--- src/rtl/ask_tx_scheduler.sv ---
// Round-robin grant of two valid/ready requesters onto one 2ASK modulator; words go out MSB-first, SYM_CYCLES clocks per bit.
// Optional macro ASK_TX_PREAMBLE_EN sends a PREAMBLE word before every payload.
module ask_tx_scheduler #(
    parameter int SYM_CYCLES = 50,
    parameter int DATA_W     = 16
`ifdef ASK_TX_PREAMBLE_EN
    ,
    parameter logic [DATA_W-1:0] PREAMBLE = 16'hAAAA
`endif
) (
    input  logic              sys_clk,
    input  logic              sys_rst,
    input  logic              req0_valid,
    input  logic [DATA_W-1:0] req0_data,
    output logic              req0_ready,
    input  logic              req1_valid,
    input  logic [DATA_W-1:0] req1_data,
    output logic              req1_ready,
    output logic [DATA_W-1:0] mod_data,
    output logic              mod_bit,
    output logic              mod_en,
    output logic              sym_stb,
    output logic              grant_id,
    output logic              busy,
    output logic              done
);
    localparam int CW = (SYM_CYCLES > 1) ? $clog2(SYM_CYCLES) : 1;
    localparam int BW = (DATA_W > 1) ? $clog2(DATA_W) : 1;
    localparam logic [CW-1:0] CNT_LAST = CW'(SYM_CYCLES - 1);
    localparam logic [BW-1:0] IDX_TOP  = BW'(DATA_W - 1);

`ifdef ASK_TX_PREAMBLE_EN
    typedef enum logic [1:0] {IDLE, PRE, SEND} state_t;
`else
    typedef enum logic [1:0] {IDLE, SEND} state_t;
`endif

    state_t            state, state_n;
    logic [CW-1:0]     sym_cnt, cnt_n, adv_cnt;
    logic [BW-1:0]     bit_idx, idx_n, adv_idx;
    logic [DATA_W-1:0] data_n;
    logic              last_grant;
    logic              grant;
    logic              hs;
    logic              frame_end;
    logic              done_n;
`ifdef ASK_TX_PREAMBLE_EN
    logic [DATA_W-1:0] payload, payload_n;
`endif

    // Tie goes to whoever did not win last; a lone requester always wins.
    assign grant      = (req0_valid && req1_valid) ? ~last_grant : req1_valid;
    assign req0_ready = !sys_rst && (state == IDLE) && req0_valid && !grant;
    assign req1_ready = !sys_rst && (state == IDLE) && req1_valid && grant;
    assign hs         = req0_ready || req1_ready;
    assign frame_end  = (sym_cnt == CNT_LAST) && (bit_idx == '0);

    always_comb begin
        adv_cnt = sym_cnt + 1'b1;
        adv_idx = bit_idx;
        if (sym_cnt == CNT_LAST) begin
            adv_cnt = '0;
            adv_idx = bit_idx - 1'b1;
        end
    end

    always_comb begin
        state_n = state;
        cnt_n   = sym_cnt;
        idx_n   = bit_idx;
        data_n  = mod_data;
`ifdef ASK_TX_PREAMBLE_EN
        payload_n = payload;
`endif
        case (state)
            IDLE: begin
                if (hs) begin
                    cnt_n = '0;
                    idx_n = IDX_TOP;
`ifdef ASK_TX_PREAMBLE_EN
                    state_n   = PRE;
                    data_n    = PREAMBLE;
                    payload_n = grant ? req1_data : req0_data;
`else
                    state_n = SEND;
                    data_n  = grant ? req1_data : req0_data;
`endif
                end
            end
`ifdef ASK_TX_PREAMBLE_EN
            PRE: begin
                if (frame_end) begin
                    state_n = SEND;
                    cnt_n   = '0;
                    idx_n   = IDX_TOP;
                    data_n  = payload;
                end else begin
                    cnt_n = adv_cnt;
                    idx_n = adv_idx;
                end
            end
`endif
            SEND: begin
                if (frame_end) begin
                    state_n = IDLE;
                    cnt_n   = '0;
                end else begin
                    cnt_n = adv_cnt;
                    idx_n = adv_idx;
                end
            end
            default: state_n = IDLE;
        endcase
        // Outputs are registered, so they are derived from the next-cycle state.
        done_n = (state_n == SEND) && (cnt_n == CNT_LAST) && (idx_n == '0);
    end

    always_ff @(posedge sys_clk) begin
        if (sys_rst) begin
            state      <= IDLE;
            sym_cnt    <= '0;
            bit_idx    <= '0;
            last_grant <= 1'b1;
            grant_id   <= 1'b0;
            mod_data   <= '0;
            mod_bit    <= 1'b0;
            mod_en     <= 1'b0;
            sym_stb    <= 1'b0;
            busy       <= 1'b0;
            done       <= 1'b0;
`ifdef ASK_TX_PREAMBLE_EN
            payload    <= '0;
`endif
        end else begin
            state    <= state_n;
            sym_cnt  <= cnt_n;
            bit_idx  <= idx_n;
            mod_data <= data_n;
            mod_bit  <= data_n[idx_n];
            mod_en   <= (state_n != IDLE);
            busy     <= (state_n != IDLE);
            sym_stb  <= (state_n != IDLE) && (cnt_n == '0);
            done     <= done_n;
`ifdef ASK_TX_PREAMBLE_EN
            payload  <= payload_n;
`endif
            if (hs) begin
                grant_id   <= grant;
                last_grant <= grant;
            end
        end
    end
endmodule
--- config.mk ---
export PLATFORM = ihp-sg13g2
export DESIGN_NAME = ask_tx_scheduler
export DESIGN_NICKNAME = d
export VERILOG_FILES = /design/src/rtl/ask_tx_scheduler.sv
export SDC_FILE = /design/constraint.sdc
export NUM_CORES = 1
export LEC_CHECK = 0
export BUFFER_PORTS_ARGS = -buffer_cell sg13g2_buf_2
export CAP_MARGIN = 15
export CORE_MARGIN = 20
export CORE_UTILIZATION = 43
export DETAILED_ROUTE_END_ITERATION = 16
export HOLD_SLACK_MARGIN = 0.1
export PLACE_DENSITY = 0.67
export SYNTH_ARGS = -nofsm -noshare
export SYNTH_HDL_FRONTEND = slang
export SYNTH_SLANG_ARGS = --single-unit
--- constraint.sdc ---
create_clock -name sys_clk -period 3.39 [get_ports sys_clk]
set_clock_uncertainty 0.05 [all_clocks]
set_input_delay 0.5085 -clock sys_clk [delete_from_list [all_inputs] [get_ports sys_clk]]
set_output_delay 0.5085 -clock sys_clk [all_outputs]
set_load 0.03 [all_outputs]
; ---- Word level (Yosys, flattened, before mapping)
; Cells that the tools add are included.
[totals]
input_bits = 36
register_bits = 34
out_inout_bits = 24
[classes]
muxes = 17
n_lt_le_gt_ge = 1
n_bitwise = 1
n_reduce_logical = 18
eq_ne = 4
add_sub_neg = 2
[ops]
columns = operator, count
row1 = 16-bit two-way mux, 3
row2 = 6-bit two-way mux, 3
row3 = 6-bit == test (second input constant), 2
row4 = 4-bit two-way mux, 3
row5 = 6-bit case mux with 2 select lines, 1
row6 = 1-bit logical AND, 10
row7 = 4-bit logical NOT, 2
row8 = 4-bit case mux with 2 select lines, 1
row9 = 6-bit by 1-bit adder with 6-bit output (second input constant), 1
row10 = 6-bit logical NOT, 1
row11 = 4-bit by 5-bit less-than comparator with 1-bit output (second input constant), 1
row12 = 1-bit binary-select mux with 4-bit select, 1
row13 = 2-bit by 1-bit == test with 1-bit output (second input constant), 2
row14 = 2-bit two-way mux, 2
row15 = 2-bit case mux with 2 select lines, 1
row16 = 4-bit by 1-bit subtractor with 4-bit output (second input constant), 1
row17 = 1-bit logical NOT, 2
row18 = 2-bit logical NOT, 1
row19 = 1-bit two-way mux, 2
row20 = 2-bit nonzero test, 1
row21 = 1-bit logical OR, 1
row22 = 1-bit inverter, 1

; ---- Longest topological paths before layout
; Gate-level depths: netlist (run 1).
[depth]
word_depth = 10
depth_mapped = 9
ltp_nobuf = 7

; ---- Worst setup path after synthesis (run 1)
; OpenSTA, ideal clock, no wires.
[synth_timing]
kind = input -> output
startpoint = input req1_valid
endpoint = output req1_ready
required_time_ns = 2.832
path_slack_ns = 1.601
t_arrival_ns = 1.230
path_buffers = 2
cell_stages = 5
path_cell_list = inv_1 a21oi_1 buf_1 buf_1 and2_1
[synth_via]
elab_chain_cells = 3
elab_cells_between_ends = 4
classes_between = mux (1) / reduce/logical (3)
[synth_lines]
columns = element, line
row1 = start: declaration, 16  ; input logic req1_valid,
row2 = 1-bit logical AND, 52  ; assign grant = (req0_valid && req1_valid) ? ~last_grant : req1_valid;
row3 = 1-bit two-way mux, 52
row4 = 1-bit logical AND *, 54  ; assign req1_ready = !sys_rst && (state == IDLE) && req1_valid && grant;
row5 = end: declaration, 18  ; output logic req1_ready,
; Every way passes the cells marked *; elsewhere a longest branch is shown, timed or not.

; ---- Worst setup path after layout (run 1)
[layout_timing]
startpoint = input req1_valid
endpoint = register mod_bit
[layout_via]
elab_chain_cells = 9
elab_cells_between_ends = 14
classes_between = mux (8) / reduce/logical (6)
[layout_lines]
columns = element, line
row1 = 1-bit logical AND, 52
row2 = 1-bit two-way mux, 52
row3 = 1-bit logical NOT, 53  ; assign req0_ready = !sys_rst && (state == IDLE) && req0_valid && !grant;
row4 = 1-bit logical AND, 53
row5 = 1-bit logical OR, 55  ; assign hs = req0_ready || req1_ready;
row6 = 4-bit two-way mux / 16-bit two-way mux (equally long branches), 77  ; if (hs) begin
row7 = 4-bit case mux with 2 select lines / 16-bit two-way mux (equally long branches), 75  ; case (state)
row8 = 1-bit binary-select mux with 4-bit select *, 139  ; mod_bit <= data_n[idx_n];
row9 = 1-bit two-way mux (not written as such) *, 139
row10 = end signal: assignment, 139
row11 = end: declaration, 20  ; output logic mod_bit,
; Every way passes the cells marked *; elsewhere a longest branch is shown, timed or not. The select of a mux whose other input is x is not followed.
; A chain may end at the register's enable or synchronous reset.

==> results of run 1 <==
[state kept, by name (all words and copies together), names as in the netlist]
signal,flops
bit_idx,4
mod_bit,1
done,1
last_grant,1
mod_data,16
busy,1
grant_id,1
sym_cnt,6
sym_stb,1
[worst reg2reg max path, stage delays in order (launching register included)]
cell and delay, ns:
dfrbpq_1 0.25, buf_1 0.18, buf_1 0.16, inv_1 0.15
or4_1 0.23, a22oi_1 0.24, nand2b_1 0.14, a21oi_2 0.03
or2_1 0.11, a221oi_1 0.13
[final timing paths]
path         endpoint  slack (ns)  depth (start not counted)
max           mod_bit        1.56                          9
min          grant_id        0.27                          2
max reg2reg   mod_bit        1.58                          9
min reg2reg  grant_id        0.27                          2
[routing by layer]
layer | vias up | track usage | wire length (µm)
Metal5 | - | 0 | 0
Metal4 | 0 | 0 | 160
Metal3 | 31 | 0.1097 | 3811
Metal2 | 835 | 0.1509 | 3994
Metal1 | 1019 | - | -
[synthesized netlist by cell type (all sizes together), types with 5 or more instances]
library cell | instances | area (µm²)
dfrbpq | 32 | 1568
and2 | 5 | 45.36
buf | 13 | 117.9
a21oi | 6 | 59.88
nor2b | 8 | 72.58
nand3 | 9 | 81.65
nand2 | 13 | 94.35
nand2b | 8 | 72.58
nor2 | 55 | 399.2
mux2 | 20 | 366.5
o21ai | 12 | 108.9
a22oi | 6 | 65.09
nor3 | 17 | 154.2
[power groups by stage]
stage	combinational [W]	sequential [W]	clock (W)
2_1_floorplan	0.0000845	0.000570	0
3_3_place_gp	0.000146	0.000557	0
3_5_place_dp	0.000148	0.000557	0
4_1_cts	0.000148	0.000551	0.000189
5_1_grt	0.000161	0.000553	0.000203
6_report	0.000147	0.000551	0.000184
[metrics by stage]
step                      setup slack, ns  instance area, µm²  utilization  hold WS (ns)  cells
after floorplan                     1.601                3865            -        0.2487    269
after global placement              1.382                4391       0.5509        0.2532    330
after detailed placement            1.291                4391       0.5509        0.2659    330
after CTS                           1.524                4521       0.5673        0.2764    339
after global routing                1.411                4521       0.5673        0.2921    339
final                               1.563                4521       0.5673        0.2671    339
[final cells by class]
cell class / instances / area, µm² / area share
Multi-Input combinational cell: 188 / 1925 / 0.4258
Sequential cell: 32 / 1568 / 0.3467
Timing Repair Buffer: 74 / 644.1 / 0.1425
Tie cell: 32 / 232.2 / 0.05136
Clock buffer: 9 / 130.6 / 0.02889
Inverter: 4 / 21.77 / 0.004815
[kinds of logic after synthesis]
kind of cell,Yosys count,synth area share
XOR/XNOR,4,0.01595
AND/OR/NAND/NOR,135,0.3221
other,1,0.001994
flip-flops,32,0.4307
AO/OA/AOI/OAI,28,0.07970
buffers and inverters,17,0.03839
multiplexers,21,0.1112
==> metrics.cfg, run 1 <==
[status]
status=completed

[setup_path]
critPathBufInv=3
worstSetupPathType=input port to register
cpPeakStageDelay_ns=0.31
crit_slowest_cell=a21oi_1
cp-startpoint=req1_valid
cp-end-kind=register
path_cells=buf_2, inv_1, a21oi_1, buf_1, mux2_1, mux4_1, a21oi_2, or2_1, a221oi_1
critPathLaunchType=input port
critPathRequiredTime_ns=3.43
timing.rr.start=busy
critPathTopFamily=compound AO/OA/AOI/OAI gates
worst-path-max-fanout=8
crit_arrival_ns=1.86

[cts]
cts.clk_slew.worst_paths_ns=0.04
cts_root_buffer=buf_4
worstSkewPairLatency_ns=0.22
numCtsBuffers=9
htree_levels=3
hold_buffers=0
ctsResizeCount=0
numClockSinks=32
clk_path_buf_depth=2
cts_setup_buffers=0
cts_tree=done

[power]
power_density_nw_per_um2=195.2
finalPower_w=0.0008824
irDropWorstVdd_mv=1.574
intPower_w=0.0007003
leakagePower_nw=233.7
p_sw_frac=0.2061
clkPwrFrac=0.209
p_sw_w=0.0001819
seqPwrFrac=0.625
p_comb_frac=0.167

[finish]
final_cell_mix=buf_2 (59), nor2_1 (55), dfrbpq_1 (32), tiehi (32), mux2_1 (18)
drive_gt1_frac=0.2153
synthToLayoutAreaGrowth_pct=24.23
fillers=466
n_antenna_cell=0
layout.nets=377
final_common_cell=buf_2

[timing]
report.final.slew_viol_count=0
tns_ns=0
rsz0062_at_grt=false
fmax_ghz=0.5472
tightest_slew_ns=0.3946
worst_slew_margin_rel=0.8426
period_minus_slack_ns=1.827
setup_viol=0
hold_viol=0
fanout_violations=0
fin_crit_sh=0.5391

[route]
drc=0
drtAntennaViolNets=0
drt-pass1-iter-count=4
vias=1885
post_drt_wl_per_cell_um=23.50
vias_per_cell=5.560
initialDrtViolationCount=101
drt-total-wl_um=7966

[synth]
ys.warnings.count=1
yosys_register_bits=32
synth-seq-area-share=0.4307
synth_area_um2=3640
ys.flop_type=dfrbpq_1
ys_types=33
syn_area_per_cell_um2=15.29
synthCells=238

[die]
num_io_pins=60
dieArea_um2=17420
taps=0
start_util=0.4566
die_h_um=132
core_area_um2=7971
rows=23
die_w_um=132

[run]
max-cap-violations=0

[grt]
overflow=0
gr-usage-all-layers=0.06394
grt_pass1_wl_um=12290
grt_antenna_before_repair=0
grt_max_degree=9
grt_pass1_vias=1953

[placement]
io_buffers=59
gp_congestion=0.5101
dp_hpwl_um=6455

[hold_path]
hp-class=register to register
min_from=grant_id

No activity file was read; power rests on OpenSTA's default activity.
==> inputs of run 2 (changes only) <==
--- a/config.mk
+++ b/config.mk
@@ -5,13 +5,14 @@
 export SDC_FILE = /design/constraint.sdc
 export NUM_CORES = 1
 export LEC_CHECK = 0
+export ABC_AREA = 1
 export BUFFER_PORTS_ARGS = -buffer_cell sg13g2_buf_2
 export CAP_MARGIN = 15
 export CORE_MARGIN = 20
 export CORE_UTILIZATION = 43
 export DETAILED_ROUTE_END_ITERATION = 16
 export HOLD_SLACK_MARGIN = 0.1
-export PLACE_DENSITY = 0.67
+export PLACE_DENSITY = 0.68
 export SYNTH_ARGS = -nofsm -noshare
 export SYNTH_HDL_FRONTEND = slang
 export SYNTH_SLANG_ARGS = --single-unit
==> constraint.sdc (replaced) <==
create_clock -name sys_clk -period 1.83 [get_ports sys_clk]
set_clock_uncertainty 0.05 [all_clocks]
set_input_delay 0.2745 -clock sys_clk [delete_from_list [all_inputs] [get_ports sys_clk]]
set_output_delay 0.2745 -clock sys_clk [all_outputs]
set_load 0.03 [all_outputs]
==> run 2 against run 1 <==
Sequential share of layout area is 1.6 points higher. Core utilization is 1.9 points higher. Global-route usage is 0.12 points higher. Cell count is 7.4% higher. Critical path type is now register to register. Largest cell class is now sequential cells. Largest power group unchanged.
==> metrics.cfg, run 2 <==
[route]
vias=1843  ; -2.2%
drc=0  ; unchanged
drtAntennaViolNets=0  ; unchanged
post_drt_wl_per_cell_um=20.49  ; -13%
drt-total-wl_um=7460  ; -6.4%
vias_per_cell=5.063  ; -8.9%
initialDrtViolationCount=84  ; -17%
drt-pass1-iter-count=4  ; unchanged

[timing]
hold_viol=0  ; unchanged
fin_crit_sh=0.8753
fanout_violations=0  ; unchanged
fmax_ghz=0.6243
tightest_slew_ns=0.1905  ; -0.2040 ns
tns_ns=0  ; unchanged
report.final.slew_viol_count=0  ; unchanged
fin_hold_ws_ns=0.2508  ; -0.01633 ns
worst_slew_margin_rel=0.9240  ; +0.08138
setup_viol=0  ; unchanged
rsz0062_at_grt=false
period_minus_slack_ns=1.602

[grt]
grt_antenna_before_repair=0  ; unchanged
grt_pass1_vias=1972  ; +0.97%
grt_pass1_wl_um=11680  ; -5.0%
overflow=0  ; unchanged
gr-usage-all-layers=0.06510  ; +0.001158
grt_max_degree=9  ; unchanged

[finish]
final_common_cell=nor2_1
fillers=448  ; -3.9%
drive_gt1_frac=0.2280  ; +0.01268
multi_input_area_um2=1555  ; -19%
final_cell_mix=nor2_1 (64), buf_2 (61), o21ai_1 (41)
top_regs=mod_data (16), sym_cnt (6), bit_idx (4)
layout.nets=402  ; +6.6%
synthToLayoutAreaGrowth_pct=26.26
n_antenna_cell=0  ; unchanged
seqCellArea_um2=1568  ; unchanged
largest_register_ffs=16  ; unchanged
final_cells=364  ; +7.4%
regMostFlops=mod_data

[setup_path]
critPathLaunchType=register
crit_arrival_ns=1.66  ; -0.20 ns
critPathRequiredTime_ns=1.88  ; -1.55 ns
ff2ff_setup_slack_ns=0.23  ; -1.35 ns
worstSetupPathType=register to register
cp-end-kind=register
worst-path-max-fanout=8  ; unchanged

[synth]
synthCells=257  ; +8.0%
ys_types=23  ; -30%
yosys_register_bits=32  ; unchanged
ys.warnings.count=1  ; unchanged
yosysMostFrequentCell=nor2_1
synth_top_area_frac=0.4574  ; +0.02666
ys.flop_type=dfrbpq_1
synth_top_cell_by_area=dfrbpq_1
synth-seq-area-share=0.4574  ; +0.02666
yosys-top-cells-area=dfrbpq_1 (46%), nor2_1 (14%), o21ai_1 (11%), nand3_1 (7.9%), nand2_1 (5.1%)
syn_area_per_cell_um2=13.34  ; -13%
synth_area_um2=3427  ; -5.8%
ys_top_cells_by_count=nor2_1 (64), o21ai_1 (41), dfrbpq_1 (32), nand3_1 (30), nand2_1 (24)

[cts]
ctsResizeCount=0  ; unchanged
cts_setup_buffers=0  ; unchanged
htree_levels=3  ; unchanged
cts.clk_slew.worst_paths_ns=0.04  ; about the same
hold_buffers=0  ; unchanged
numCtsBuffers=9  ; unchanged
cts_root_buffer=buf_4
cts_tree=done
numClockSinks=32  ; unchanged
worstSkewPairLatency_ns=0.23  ; about the same
clk_path_buf_depth=2  ; unchanged

[hold_path]
hp-class=register to register

[die]
start_util=0.4641  ; +0.007492
taps=0  ; unchanged
dieArea_um2=16710  ; -4.1%
die_h_um=129.3  ; -2.1%
rows=22  ; -4.3%
num_io_pins=60  ; unchanged
die_w_um=129.3  ; -2.1%
core_area_um2=7385  ; -7.4%

[power]
irDropWorstVdd_mv=4.266  ; +170%
leakagePower_nw=204.8  ; -12%
power_density_nw_per_um2=398.6  ; +100%

[status]
status=completed

[placement]
io_buffers=59  ; unchanged
dpl.cell_count=355  ; +7.6%
gp_congestion=0.5183  ; +1.6%
dp_hpwl_um=6178  ; -4.3%

[run]
max-cap-violations=0  ; unchanged

[run 2: power breakdown]
group | total [W] | internal, W | switching [W]
registers | 0.00104 | 0.00102 | 0.0000194
clock network | 0.000342 | 0.000179 | 0.000163
logic | 0.000347 | 0.000123 | 0.000224
total | 0.00172 | 0.00132 | 0.000406
[run 2: layer usage]
layer | vias up | GRT usage | wire length, µm
Metal1 | 1045 | - | -
Metal2 | 784 | 0.1557 | 3778
Metal3 | 14 | 0.1097 | 3611
Metal4 | 0 | 0 | 70
Metal5 | - | 0 | 0
[run 2: cell type report]
| class | instances | area share |
|---|---|---|
| Sequential cell | 32 | 0.3623 |
| Multi-Input combinational cell | 185 | 0.3593 |
| Timing Repair Buffer | 79 | 0.1581 |
| Tie cell | 32 | 0.05367 |
| Inverter | 27 | 0.03648 |
| Clock buffer | 9 | 0.03019 |
[run 2: cell families (layout without fill, tap and decap cells)]
kind of cell,Yosys count,count (layout),share of synthesized area
AOI/OAI and AO/OA,52,52,0.1419
other,1,32,0.002118
buffers and inverters,39,115,0.08682
DFF,32,32,0.4574
and+or+nand+nor,133,133,0.3118
[run 2: path summary, 6_finish.rpt]
path,to,cells after the start,from
max reg2reg,mod_bit,13,last_grant
min reg2reg,grant_id,2,grant_id
min,grant_id,2,grant_id
max,mod_bit,13,last_grant
[run 2: critical path, cell delays in order (launching register included)]
cell and delay (ns):
dfrbpq_1 0.19, nand2_2 0.04, nand2_2 0.09, inv_4 0.06, nand3_1 0.15, nand2_2 0.14, buf_1 0.19, o21ai_1 0.08
o21ai_1 0.08, nand3_1 0.14, nand3_1 0.07, nand3_1 0.09, nand3_1 0.06, a21oi_1 0.06
[run 2: per-stage QoR]
stage / instance area [µm²] / util / setup WS [ns] / power (W)
final: 4327 / 0.5860 / 0.2282 / 0.001725
after global routing: 4327 / 0.5860 / 0.02585 / 0.001806
after CTS: 4327 / 0.5860 / 0.2345 / 0.001736
after detailed placement: 4197 / 0.5683 / 0.07381 / 0.001393
after global placement: 4197 / 0.5683 / 0.1358 / 0.001388
after floorplan: 3652 / - / 0.2891 / 0.001278
==> inputs of run 3 (changes only) <==
--- a/config.mk
+++ b/config.mk
@@ -13,6 +13,7 @@
 export DETAILED_ROUTE_END_ITERATION = 16
 export HOLD_SLACK_MARGIN = 0.1
 export PLACE_DENSITY = 0.68
+export SETUP_SLACK_MARGIN = 0.3
 export SYNTH_ARGS = -nofsm -noshare
 export SYNTH_HDL_FRONTEND = slang
 export SYNTH_SLANG_ARGS = --single-unit
==> run 3 against run 2 <==
Critical path depth is 3 lower. Largest cell class is now multi-input combinational cells. Via count is 4.8% higher. Clock power is 17% higher. Critical path type unchanged. Largest power group unchanged. Global-route usage is 0.075 points lower. Cell count is 5.8% higher.
==> metrics.cfg, run 3 (synthesis results as in run 2) <==
[status]
status=completed

[timing]
worst_slew_margin_rel=0.9235  ; about the same
setup_slack_ns=0.3489  ; +0.1206 ns
report.final.slew_viol_count=0  ; unchanged
rsz0062_at_grt=true
tightest_slew_ns=0.1917  ; +0.001184 ns
period_minus_slack_ns=1.481  ; -0.1206 ns
fin_crit_sh=0.8094  ; -0.06591
hold_viol=0  ; unchanged
tns_ns=0  ; unchanged
setup_viol=0  ; unchanged
fanout_violations=0  ; unchanged
fmax_ghz=0.6752  ; +8.1%

[die]
taps=0  ; unchanged
core_area_um2=7385  ; unchanged
die_h_um=129.3  ; unchanged
num_io_pins=60  ; unchanged
dieArea_um2=16710  ; unchanged
die_w_um=129.3  ; unchanged
rows=22  ; unchanged
start_util=0.4641  ; unchanged

[route]
initialDrtViolationCount=64  ; -24%
drc=0  ; unchanged
vias=1932  ; +4.8%
vias_per_cell=5.018  ; -0.89%
drtAntennaViolNets=0  ; unchanged
wl_metal2_um=3727  ; -1.3%
wl_metal4_um=140  ; +100%
post_drt_wl_per_cell_um=19.80  ; -3.4%
drt-total-wl_um=7624  ; +2.2%
metal3WireLength_um=3752  ; +3.9%
drt-pass1-iter-count=4  ; unchanged

[finish]
regMostFlops=mod_data
fillers=445  ; -0.67%
n_antenna_cell=0  ; unchanged
fin_area_um2=4574  ; +5.7%
drive_gt1_frac=0.2727  ; +0.04471
fin_util=0.6194  ; +0.03341
largest_register_ffs=16  ; unchanged
synthToLayoutAreaGrowth_pct=33.46
layout.nets=416  ; +3.5%
final_common_cell=buf_2
top_regs=mod_data (16), sym_cnt (6), bit_idx (4)
final_cell_mix=buf_2 (67), nor2_1 (63), o21ai_1 (41)

[setup_path]
reg2regPathDepth=10  ; -3
critPathBufInv=3  ; +1
cpMostUsedCell=nand2_2
endpoint=sym_stb
crit_slowest_cell=dfrbpq_2
regToRegEndpoint=sym_stb
timing.rr.start=busy
critPathTopFamily=simple AND/OR/NAND/NOR gates
crit_arrival_ns=1.50  ; -0.16 ns
critPathLaunchType=register
cp-startpoint=busy
cp-end-kind=register
crit_cells=10  ; -3
worstSetupPathType=register to register
ff2ff_setup_slack_ns=0.35  ; +0.12 ns
cpPeakStageDelay_ns=0.18  ; about the same
path_cells=inv_1, nand3_1, nand2_2, buf_1, inv_2, nand2_1, o21ai_1, nor2_1, nand2_2, nor4_1
worst-path-max-fanout=8  ; unchanged
critPathRequiredTime_ns=1.85  ; -0.03 ns

[grt]
grt_antenna_before_repair=0  ; unchanged
gr-usage-all-layers=0.06435  ; -0.0007461
grt_pass1_wl_um=11690  ; about the same
grt_pass1_vias=1933  ; -2.0%
overflow=0  ; unchanged
grt_max_degree=9  ; unchanged

[placement]
io_buffers=59  ; unchanged
post-place-ws_ns=0.1215  ; +0.04770 ns
gp_congestion=0.5159  ; -0.46%
dp_hpwl_um=6123  ; -0.89%
placed_cell_area_um2=4199  ; about the same

[cts]
cts.clk_slew.worst_paths_ns=0.04  ; about the same
clk_path_buf_depth=2  ; unchanged
cts_root_buffer=buf_4
htree_levels=3  ; unchanged
cts_tree=done
numCtsBuffers=9  ; unchanged
worstSkewPairLatency_ns=0.22  ; about the same
numClockSinks=32  ; unchanged
hold_buffers=0  ; unchanged

[power]
irDropWorstVdd_mv=3.965  ; -7.1%
power_density_nw_per_um2=396.6  ; -0.49%
leakagePower_nw=190.1  ; -7.2%
finalPower_w=0.001814  ; +5.2%

[hold_path]
hp-class=input port to register

[run]
max-cap-violations=0  ; unchanged

run 3: worst min-delay path by stage:
stage | from | end | slack, ns | cells past startpoint
after global placement | grant_id | grant_id | 0.25 | 2
final | sys_rst | mod_data[11] | 0.17 | 2
after floorplan | last_grant | last_grant | 0.26 | 2
after detailed placement | grant_id | grant_id | 0.25 | 2
after CTS | sys_rst | mod_data[11] | 0.16 | 2
after global routing | sys_rst | mod_data[11] | 0.15 | 2
run 3: worst reg2reg max path, stage delays in order, from the launching register on:
cell	delay (ns)
dfrbpq_2	0.18
inv_1	0.15
nand3_1	0.16
nand2_2	0.07
buf_1	0.14
inv_2	0.08
nand2_1	0.08
o21ai_1	0.09
nor2_1	0.11
nand2_2	0.09
nor4_1	0.15
run 3: report_power, final:
group | total [W] | switching [W] | internal (W)
combinational | 0.000376 | 0.000235 | 0.000141
clock | 0.000401 | 0.000179 | 0.000223
sequential | 0.00104 | 0.0000198 | 0.00102
total | 0.00181 | 0.000433 | 0.00138
run 3: through the flow:
step | hold WS (ns) | std cells
after floorplan | 0.2593 | 288
after global placement | 0.2524 | 355
after detailed placement | 0.2469 | 355
after CTS | 0.1632 | 371
after global routing | 0.1502 | 385
final | 0.1692 | 385
run 3: area by class of cell:
class                           count  area (µm²)  share of cell area
Tie cell                           32       232.2             0.05077
Sequential cell                    32        1573              0.3439
Multi-Input combinational cell    185        1598              0.3495
Inverter                           27       168.7             0.03689
Clock buffer                       16       181.4             0.03967
Timing Repair Buffer               93       820.1              0.1793
run 3: routing by layer:
layer	global-route usage	share of wire
Metal2	0.1515	0.49
Metal5	0	0.00039
Metal4	0	0.018
Metal3	0.1104	0.49
run 3: what timing repair did:
item                                    4_1_cts  5_1_grt
endpoints found under the setup margin        2        2
pin swaps                                     1       14
setup buffers                                 0       14
gates cloned                                  0        0
gates resized for setup                       1       25
